[src/rtl/riscv_pkg.sv]
// Shared RV32I definitions: opcodes, funct fields, ALU/immediate enums and decode helpers.
// Optional multiply support in the core is enabled with macro RISCV_MUL_EN.
package riscv_pkg;

  localparam int unsigned XLEN = 32;

  localparam logic [6:0] OPC_LUI    = 7'b0110111;
  localparam logic [6:0] OPC_AUIPC  = 7'b0010111;
  localparam logic [6:0] OPC_JAL    = 7'b1101111;
  localparam logic [6:0] OPC_JALR   = 7'b1100111;
  localparam logic [6:0] OPC_BRANCH = 7'b1100011;
  localparam logic [6:0] OPC_LOAD   = 7'b0000011;
  localparam logic [6:0] OPC_STORE  = 7'b0100011;
  localparam logic [6:0] OPC_OP_IMM = 7'b0010011;
  localparam logic [6:0] OPC_OP     = 7'b0110011;

  localparam logic [2:0] F3_ADD  = 3'b000;
  localparam logic [2:0] F3_SLL  = 3'b001;
  localparam logic [2:0] F3_SLT  = 3'b010;
  localparam logic [2:0] F3_SLTU = 3'b011;
  localparam logic [2:0] F3_XOR  = 3'b100;
  localparam logic [2:0] F3_SR   = 3'b101;
  localparam logic [2:0] F3_OR   = 3'b110;
  localparam logic [2:0] F3_AND  = 3'b111;

  localparam logic [2:0] F3_BEQ  = 3'b000;
  localparam logic [2:0] F3_BNE  = 3'b001;
  localparam logic [2:0] F3_BLT  = 3'b100;
  localparam logic [2:0] F3_BGE  = 3'b101;
  localparam logic [2:0] F3_BLTU = 3'b110;
  localparam logic [2:0] F3_BGEU = 3'b111;

  localparam logic [6:0] F7_BASE   = 7'b0000000;
  localparam logic [6:0] F7_ALT    = 7'b0100000;
  localparam logic [6:0] F7_MULDIV = 7'b0000001;

  typedef enum logic [3:0] {
    ALU_ADD, ALU_SUB, ALU_SLL, ALU_SLT, ALU_SLTU, ALU_XOR, ALU_SRL,
    ALU_SRA, ALU_OR, ALU_AND, ALU_MUL, ALU_MULH, ALU_MULHSU, ALU_MULHU
  } alu_op_e;

  typedef enum logic [2:0] {IMM_I, IMM_S, IMM_B, IMM_U, IMM_J} imm_fmt_e;

  typedef enum logic [1:0] {WB_ALU, WB_MEM, WB_PC4} wb_sel_e;

  // Sign-extended immediate for the given encoding format (opcode bits not needed).
  function automatic logic [XLEN-1:0] gen_imm(input logic [31:7] ins, input imm_fmt_e fmt);
    case (fmt)
      IMM_S:   return {{20{ins[31]}}, ins[31:25], ins[11:7]};
      IMM_B:   return {{19{ins[31]}}, ins[31], ins[7], ins[30:25], ins[11:8], 1'b0};
      IMM_U:   return {ins[31:12], 12'b0};
      IMM_J:   return {{11{ins[31]}}, ins[31], ins[19:12], ins[20], ins[30:21], 1'b0};
      default: return {{20{ins[31]}}, ins[31:20]};
    endcase
  endfunction

  // Integer ALU op from funct3; alt selects SUB/SRA.
  function automatic alu_op_e alu_base_op(input logic [2:0] f3, input logic alt);
    case (f3)
      F3_ADD:  return alt ? ALU_SUB : ALU_ADD;
      F3_SLL:  return ALU_SLL;
      F3_SLT:  return ALU_SLT;
      F3_SLTU: return ALU_SLTU;
      F3_XOR:  return ALU_XOR;
      F3_SR:   return alt ? ALU_SRA : ALU_SRL;
      F3_OR:   return ALU_OR;
      default: return ALU_AND;
    endcase
  endfunction

endpackage

[src/rtl/riscv_core_pc.sv]
// Program counter register with asynchronous reset to RESET_PC.
module riscv_core_pc
  import riscv_pkg::*;
#(
  parameter logic [XLEN-1:0] RESET_PC = 32'h0000_0000
) (
  input  logic            clk,
  input  logic            reset,
  input  logic [XLEN-1:0] i_next_pc,
  output logic [XLEN-1:0] o_pc
);

  logic [XLEN-1:0] pc;

  always_ff @(posedge clk or posedge reset) begin
    if (reset) pc <= RESET_PC;
    else       pc <= i_next_pc;
  end

  assign o_pc = pc;

endmodule

[src/rtl/riscv_core_regfile.sv]
// Integer register file: two combinational read ports, one write port, x0 hardwired to zero.
module riscv_core_regfile
  import riscv_pkg::*;
#(
  parameter int unsigned REG_COUNT = 32
) (
  input  logic            clk,
  input  logic            reset,
  input  logic [4:0]      i_rs1_addr,
  input  logic [4:0]      i_rs2_addr,
  input  logic [4:0]      i_rd_addr,
  input  logic            i_rd_we,
  input  logic [XLEN-1:0] i_rd_data,
  output logic [XLEN-1:0] o_rs1_data,
  output logic [XLEN-1:0] o_rs2_data
);

  logic [XLEN-1:0] r_regs [REG_COUNT];

  always_ff @(posedge clk or posedge reset) begin
    if (reset) begin
      for (int unsigned i = 0; i < REG_COUNT; i++) r_regs[i] <= '0;
    end else if (i_rd_we && (i_rd_addr != 5'd0)) begin
      r_regs[i_rd_addr] <= i_rd_data;
    end
  end

  assign o_rs1_data = (i_rs1_addr == 5'd0) ? '0 : r_regs[i_rs1_addr];
  assign o_rs2_data = (i_rs2_addr == 5'd0) ? '0 : r_regs[i_rs2_addr];

endmodule

[src/rtl/riscv_core.sv]
// Single-cycle RV32I core; combinational instruction memory, data memory written on clk.
// Define RISCV_MUL_EN to add MUL/MULH/MULHSU/MULHU.
module riscv_core
  import riscv_pkg::*;
#(
  parameter logic [XLEN-1:0] RESET_PC  = 32'h0000_0000,
  parameter int unsigned     REG_COUNT = 32
) (
  input  logic            clk,
  input  logic            reset,
  input  logic [XLEN-1:0] instr,
  input  logic [XLEN-1:0] mem_read_data,
  output logic [XLEN-1:0] instr_addr,
  output logic [XLEN-1:0] data_addr,
  output logic            should_read_mem,
  output logic            should_write_mem,
  output logic [XLEN-1:0] mem_write_data
);

  logic [6:0]      w_opcode;
  logic [4:0]      w_rd;
  logic [4:0]      w_rs1;
  logic [4:0]      w_rs2;
  logic [2:0]      w_funct3;
  logic [6:0]      w_funct7;
  logic [XLEN-1:0] w_pc;
  logic [XLEN-1:0] w_pc4;
  logic [XLEN-1:0] w_next_pc;
  logic [XLEN-1:0] w_rs1_data;
  logic [XLEN-1:0] w_rs2_data;
  logic [XLEN-1:0] w_imm;
  logic [XLEN-1:0] w_op_a;
  logic [XLEN-1:0] w_op_b;
  logic [XLEN-1:0] w_alu_res;
  logic [XLEN-1:0] w_rd_data;
  logic            w_reg_we;
  logic            w_a_pc;
  logic            w_a_zero;
  logic            w_b_imm;
  logic            w_is_load;
  logic            w_is_store;
  logic            w_is_branch;
  logic            w_is_jal;
  logic            w_is_jalr;
  logic            w_br_taken;
  alu_op_e         w_alu_op;
  imm_fmt_e        w_imm_fmt;
  wb_sel_e         w_wb_sel;

  assign w_opcode = instr[6:0];
  assign w_rd     = instr[11:7];
  assign w_funct3 = instr[14:12];
  assign w_rs1    = instr[19:15];
  assign w_rs2    = instr[24:20];
  assign w_funct7 = instr[31:25];

  riscv_core_pc #(.RESET_PC(RESET_PC)) pc (
    .clk       (clk),
    .reset     (reset),
    .i_next_pc (w_next_pc),
    .o_pc      (w_pc)
  );

  riscv_core_regfile #(.REG_COUNT(REG_COUNT)) u_regfile (
    .clk        (clk),
    .reset      (reset),
    .i_rs1_addr (w_rs1),
    .i_rs2_addr (w_rs2),
    .i_rd_addr  (w_rd),
    .i_rd_we    (w_reg_we),
    .i_rd_data  (w_rd_data),
    .o_rs1_data (w_rs1_data),
    .o_rs2_data (w_rs2_data)
  );

  // Decoder: anything not matched below falls through as a NOP.
  always_comb begin
    w_reg_we    = 1'b0;
    w_alu_op    = ALU_ADD;
    w_imm_fmt   = IMM_I;
    w_wb_sel    = WB_ALU;
    w_a_pc      = 1'b0;
    w_a_zero    = 1'b0;
    w_b_imm     = 1'b0;
    w_is_load   = 1'b0;
    w_is_store  = 1'b0;
    w_is_branch = 1'b0;
    w_is_jal    = 1'b0;
    w_is_jalr   = 1'b0;
    case (w_opcode)
      OPC_LUI: begin
        w_reg_we  = 1'b1;
        w_imm_fmt = IMM_U;
        w_a_zero  = 1'b1;
        w_b_imm   = 1'b1;
      end
      OPC_AUIPC: begin
        w_reg_we  = 1'b1;
        w_imm_fmt = IMM_U;
        w_a_pc    = 1'b1;
        w_b_imm   = 1'b1;
      end
      OPC_JAL: begin
        w_reg_we  = 1'b1;
        w_imm_fmt = IMM_J;
        w_wb_sel  = WB_PC4;
        w_is_jal  = 1'b1;
      end
      OPC_JALR: begin
        w_reg_we  = 1'b1;
        w_wb_sel  = WB_PC4;
        w_is_jalr = 1'b1;
      end
      OPC_BRANCH: begin
        w_imm_fmt   = IMM_B;
        w_is_branch = 1'b1;
      end
      OPC_LOAD: begin
        w_reg_we  = 1'b1;
        w_wb_sel  = WB_MEM;
        w_is_load = 1'b1;
      end
      OPC_STORE: begin
        w_imm_fmt  = IMM_S;
        w_is_store = 1'b1;
      end
      OPC_OP_IMM: begin
        w_reg_we = 1'b1;
        w_b_imm  = 1'b1;
        w_alu_op = alu_base_op(w_funct3, (w_funct3 == F3_SR) && w_funct7[5]);
      end
      OPC_OP: begin
        if (w_funct7 == F7_BASE ||
            (w_funct7 == F7_ALT && (w_funct3 == F3_ADD || w_funct3 == F3_SR))) begin
          w_reg_we = 1'b1;
          w_alu_op = alu_base_op(w_funct3, w_funct7[5]);
        end
`ifdef RISCV_MUL_EN
        else if (w_funct7 == F7_MULDIV && !w_funct3[2]) begin
          w_reg_we = 1'b1;
          case (w_funct3[1:0])
            2'b00:   w_alu_op = ALU_MUL;
            2'b01:   w_alu_op = ALU_MULH;
            2'b10:   w_alu_op = ALU_MULHSU;
            default: w_alu_op = ALU_MULHU;
          endcase
        end
`endif
      end
      default: ;
    endcase
  end

  assign w_imm  = gen_imm(instr[31:7], w_imm_fmt);
  assign w_op_a = w_a_zero ? '0 : (w_a_pc ? w_pc : w_rs1_data);
  assign w_op_b = w_b_imm ? w_imm : w_rs2_data;

`ifdef RISCV_MUL_EN
  logic            w_a_signed;
  logic            w_b_signed;
  logic [63:0]     w_prod;
  // Low 64 bits of the product of sign/zero-extended operands cover all MUL variants.
  assign w_a_signed = (w_alu_op == ALU_MULH) || (w_alu_op == ALU_MULHSU);
  assign w_b_signed = (w_alu_op == ALU_MULH);
  assign w_prod = {{32{w_a_signed & w_op_a[31]}}, w_op_a} *
                  {{32{w_b_signed & w_op_b[31]}}, w_op_b};
`endif

  always_comb begin
    w_alu_res = '0;
    case (w_alu_op)
      ALU_ADD:    w_alu_res = w_op_a + w_op_b;
      ALU_SUB:    w_alu_res = w_op_a - w_op_b;
      ALU_SLL:    w_alu_res = w_op_a << w_op_b[4:0];
      ALU_SLT:    w_alu_res = {31'b0, $signed(w_op_a) < $signed(w_op_b)};
      ALU_SLTU:   w_alu_res = {31'b0, w_op_a < w_op_b};
      ALU_XOR:    w_alu_res = w_op_a ^ w_op_b;
      ALU_SRL:    w_alu_res = w_op_a >> w_op_b[4:0];
      ALU_SRA:    w_alu_res = 32'($signed(w_op_a) >>> w_op_b[4:0]);
      ALU_OR:     w_alu_res = w_op_a | w_op_b;
      ALU_AND:    w_alu_res = w_op_a & w_op_b;
`ifdef RISCV_MUL_EN
      ALU_MUL:    w_alu_res = w_prod[31:0];
      ALU_MULH,
      ALU_MULHSU,
      ALU_MULHU:  w_alu_res = w_prod[63:32];
`endif
      default:    w_alu_res = '0;
    endcase
  end

  always_comb begin
    w_br_taken = 1'b0;
    case (w_funct3)
      F3_BEQ:  w_br_taken = (w_rs1_data == w_rs2_data);
      F3_BNE:  w_br_taken = (w_rs1_data != w_rs2_data);
      F3_BLT:  w_br_taken = ($signed(w_rs1_data) < $signed(w_rs2_data));
      F3_BGE:  w_br_taken = ($signed(w_rs1_data) >= $signed(w_rs2_data));
      F3_BLTU: w_br_taken = (w_rs1_data < w_rs2_data);
      F3_BGEU: w_br_taken = (w_rs1_data >= w_rs2_data);
      default: w_br_taken = 1'b0;
    endcase
  end

  assign w_pc4 = w_pc + 32'd4;

  always_comb begin
    w_next_pc = w_pc4;
    if (w_is_jal)                       w_next_pc = w_pc + w_imm;
    else if (w_is_jalr)                 w_next_pc = (w_rs1_data + w_imm) & ~32'd1;
    else if (w_is_branch && w_br_taken) w_next_pc = w_pc + w_imm;
  end

  always_comb begin
    case (w_wb_sel)
      WB_MEM:  w_rd_data = mem_read_data;
      WB_PC4:  w_rd_data = w_pc4;
      default: w_rd_data = w_alu_res;
    endcase
  end

  assign instr_addr       = w_pc;
  assign data_addr        = w_rs1_data + w_imm;
  assign mem_write_data   = w_rs2_data;
  assign should_read_mem  = w_is_load & ~reset;
  assign should_write_mem = w_is_store & ~reset;

endmodule

[config.mk]
export PLATFORM = ihp-sg13g2
export DESIGN_NAME = riscv_core
export DESIGN_NICKNAME = d
export VERILOG_FILES = /design/src/rtl/riscv_pkg.sv /design/src/rtl/riscv_core_pc.sv /design/src/rtl/riscv_core_regfile.sv /design/src/rtl/riscv_core.sv
export SDC_FILE = /design/constraint.sdc
export NUM_CORES = 2
export LEC_CHECK = 0
export BUFFER_PORTS_ARGS = -buffer_cell sg13g2_buf_1
export CAP_MARGIN = 20
export CORE_MARGIN = 20
export CORE_UTILIZATION = 55
export CTS_CLUSTER_SIZE = 5
export DETAILED_ROUTE_END_ITERATION = 7
export PLACE_DENSITY = 0.81
export SLEW_MARGIN = 20
export SYNTH_ARGS = -nofsm -noshare
export SYNTH_HDL_FRONTEND = slang
export SYNTH_SLANG_ARGS = --single-unit
[constraint.sdc]
create_clock -name clk -period 42 [get_ports clk]
set_clock_uncertainty 0.15 [all_clocks]
set_input_delay 4.2 -clock clk [delete_from_list [all_inputs] [get_ports clk]]
set_output_delay 4.2 -clock clk [all_outputs]
set_load 0.02 [all_outputs]
==> metrics.md <==
| Metric | Value |
|---|---|
| Critical path data arrival time | `10.61 ns` |
| Net Switching | `740.8 µW` |
| Die height | `527.4 µm` |
| Most frequent cells after synthesis | `dfrbpq_1 (1024), nand2_1 (850), nor2_1 (842)` |
| CP Depth | `28` |
| DP Cell Count | `7906` |
| Clk root buf | `buf_16` |
| DRC viols | `0` |
| Crit-path max FO | `8` |
| Most frequent cell after synthesis | `dfrbpq_1` |
| Synth area leader | `dfrbpq_1` |
| Gr usage total | `17.20%` |
| CTS tree | `done` |
| I/O pin count | `164` |
| Drt total wl | `386800 µm` |
| Num CTS Buffers | `254` |
| Number of diodes | `0` |
| Initial DRC Count | `8672` |
| Power density cells | `23.44 nW/µm²` |
| First-pass GRT wire length | `550200 µm` |
| Least-Margin Pin Slew | `1.423 ns` |
| Clock power share | `40.0%` |
| Top cell by count, worst path | `buf_1` |
| Syn Area/Cell | `16.73 µm²` |
| Area delta synth->final | `6.798%` |
| TritonRoute pass-1 iters | `5` |
| Failing checks | `fanout limit` |
| Antenna violation net count after detailed routing | `0` |
| Clock Latency Late Sink | `0.45 ns` |
| Leak | `7083 nW` |
| Yosys warnings | `1` |
| Worst ir drop on vdd | `649.9 µV` |
| Max-fanout violation count | `1` |
| CP max-delay cell | `o21ai_1` |
| Core ar. | `235700 µm²` |
| CP top delay family | `compound AO/OA/AOI/OAI gates` |
| Crit. End Element | `output port` |
| Fillers | `11194` |
| Status | `complete, but fails checks` |
| Row count | `128` |
| RSZ-0062 raised after global routing | `false` |
| Final setup fails | `0` |
| Inserted tap cell count | `0` |
| Buf/Inv on CP | `7` |
| Mapped Cells | `7808` |
| Post-DP HPWL | `290000 µm` |
| Post-synth cell types | `40` |
| R2R depth | `22` |
| Die area | `278100 µm²` |
| Logic pwr share | `15.4%` |
| Grt ovf | `0` |
| Synth Register Bits | `1024` |
| Antenna violations before repair | `1` |
| Sequential power share | `44.6%` |
| IO buf count | `163` |
| GPL Wtd Cong | `0.6838` |
| Post-Syn Nets | `7874` |
| Post-CTS Resized | `0` |
| Max stage delay on crit path | `0.48 ns` |
| Dominant synthesized flop cell | `dfrbpq_1` |
| Fin crit share | `35.61%` |
| Post-CTS Repair Setup Buffers | `0` |
| Worst path required time | `37.65 ns` |
| Internal Power | `2.522 mW` |
| Crit start category | `input pin` |
| H-tree depth | `5` |
| Vias in the first global route | `64118` |
| Critical path class | `input pin to output port` |
| # nets final | `8228` |
| Fin crit period | `14.96 ns` |
| Hold Crit Class | `flip-flop to flip-flop` |
| Wire length per cell | `47.32 µm` |
| Final Util | `59.19%` |
| Clk sinks | `1024` |
| Vias per cell | `8.643` |
| Peak Freq | `0.06686 GHz` |
| Rel. slew slack | `43.27%` |
| Reg clk slew, reported paths | `0.02 ns` |
| Switching share of total power | `22.65%` |
| Via count | `70644` |
| Post-synth top area share | `38.40%` |
| Largest net degree at the start of global routing | `17` |
| Synth top area cells | `dfrbpq_1 (38%), mux4_1 (13%), mux2_1 (6.0%)` |
| Hold Crit Depth | `2` |
| Layout cell share with drive strength beyond 1 | `3.707%` |
| Longest Clk Path Bufs | `4` |
| Post-CTS Hold Buffers | `0` |
| Die Wd | `527.4 µm` |
| Final std cells w/o fill | `8174` |
| Synthesized cell area | `130600 µm²` |
| Setup TNS | `0 ns` |
| Sequential-to-total area share from yosys stat | `38.40%` |
| Slew Limit Fails | `0` |
| Final hold violations | `0` |
| Max_cap viols | `0` |
| Initial Utilization | `55.42%` |
[worst min-delay path: cells and delay by family, from the launching register on]
family,cells,cell delay (ns)
AOI/OAI and AO/OA,1,0.04
DFF,1,0.18
and+or+nand+nor,1,0.04
[metal layers]
metal	GRT usage [%]	vias up	share of wire, %	wire [µm]
Metal5	0.3774	-	1.3	4913
Metal2	40.49	33811	41	159300
Metal1	-	29435	-	-
Metal3	25.61	6950	41	160100
Metal4	4.095	448	16	62450
[state kept, by name, summed over array words and instances (netlist names)]
name / flops
u_regfile.r_regs: 992
pc.o_pc: 32
[kinds of logic after synthesis]
kind of cell / Yosys count / synth area share [%]
multiplexers: 895 / 19.49
XOR/XNOR: 215 / 2.389
flip-flops: 1024 / 38.40
buffers and inverters: 1235 / 9.671
AND/OR/NAND/NOR: 2527 / 15.79
AO/OA/AOI/OAI: 1912 / 14.26
[placed cells by master (no fill, tap or decap), types with 41 or more instances in the layout]
master / netlist / routed
mux2_1: 432 / 432
or2_1: 58 / 58
and2_1: 117 / 117
buf_1: 549 / 1172
nor2_1: 842 / 842
buf_16: 5 / 267
nand2b_1: 138 / 138
nor2b_1: 66 / 66
inv_1: 154 / 155
a21o_1: 94 / 94
nor4_1: 41 / 41
nand2_1: 850 / 850
nand3_1: 141 / 141
a21oi_1: 738 / 738
nor3_1: 91 / 91
a22oi_1: 109 / 109
xnor2_1: 146 / 146
a221oi_1: 131 / 131
dfrbpq_1: 1024 / 1024
nand4_1: 52 / 52
xor2_1: 69 / 69
o21ai_1: 834 / 834
mux4_1: 462 / 462
[final timing paths]
kind	from	end	slack (ns)
min in group asynchronous	reset	u_regfile.r_regs[653]$_DFFE_PP0P_	4.01
worst max register to register	u_regfile.r_regs[897]$_DFFE_PP0P_	u_regfile.r_regs[29]$_DFFE_PP0P_	35.72
worst max-delay path	instr[17]	data_addr[31]	27.04
worst min register to register	u_regfile.r_regs[82]$_DFFE_PP0P_	u_regfile.r_regs[82]$_DFFE_PP0P_	0.15
max in group asynchronous	reset	u_regfile.r_regs[380]$_DFFE_PP0P_	35.14
worst min-delay path	u_regfile.r_regs[82]$_DFFE_PP0P_	u_regfile.r_regs[82]$_DFFE_PP0P_	0.15
[metrics by stage]
| step | setup WS (ns) | hold WS, ns | cell area [µm²] | total power, mW |
|---|---|---|---|---|
| floorplan | 17.26 | 0.1204 | 130600 | 1.900 |
| global placement | 27.57 | 0.1305 | 127400 | 1.925 |
| detailed placement | 27.45 | 0.1389 | 127400 | 1.939 |
| CTS | 27.39 | 0.1448 | 139500 | 3.230 |
| global route | 26.90 | 0.1601 | 139500 | 3.321 |
| finish | 27.04 | 0.1471 | 139500 | 3.270 |
[power groups by stage]
stage / clock network [mW] / registers (mW) / logic (mW)
2_1_floorplan: 0 / 1.52 / 0.379
3_3_place_gp: 0 / 1.46 / 0.466
3_5_place_dp: 0 / 1.46 / 0.477
4_1_cts: 1.29 / 1.45 / 0.485
5_1_grt: 1.33 / 1.46 / 0.529
6_report: 1.31 / 1.46 / 0.503
[final cells by class]
| cell class | instances | area [µm²] | share of cell area, % |
|---|---|---|---|
| clock buffers | 267 | 12110 | 8.681 |
| repair buffers | 1174 | 8524 | 6.110 |
| inverters | 159 | 874.5 | 0.6268 |
| clock inverters | 1 | 5.443 | 0.003901 |
| multi-input cells | 5549 | 67840 | 48.62 |
| flip-flops and latches | 1024 | 50160 | 35.96 |
Power figures use the tool's default switching activity.
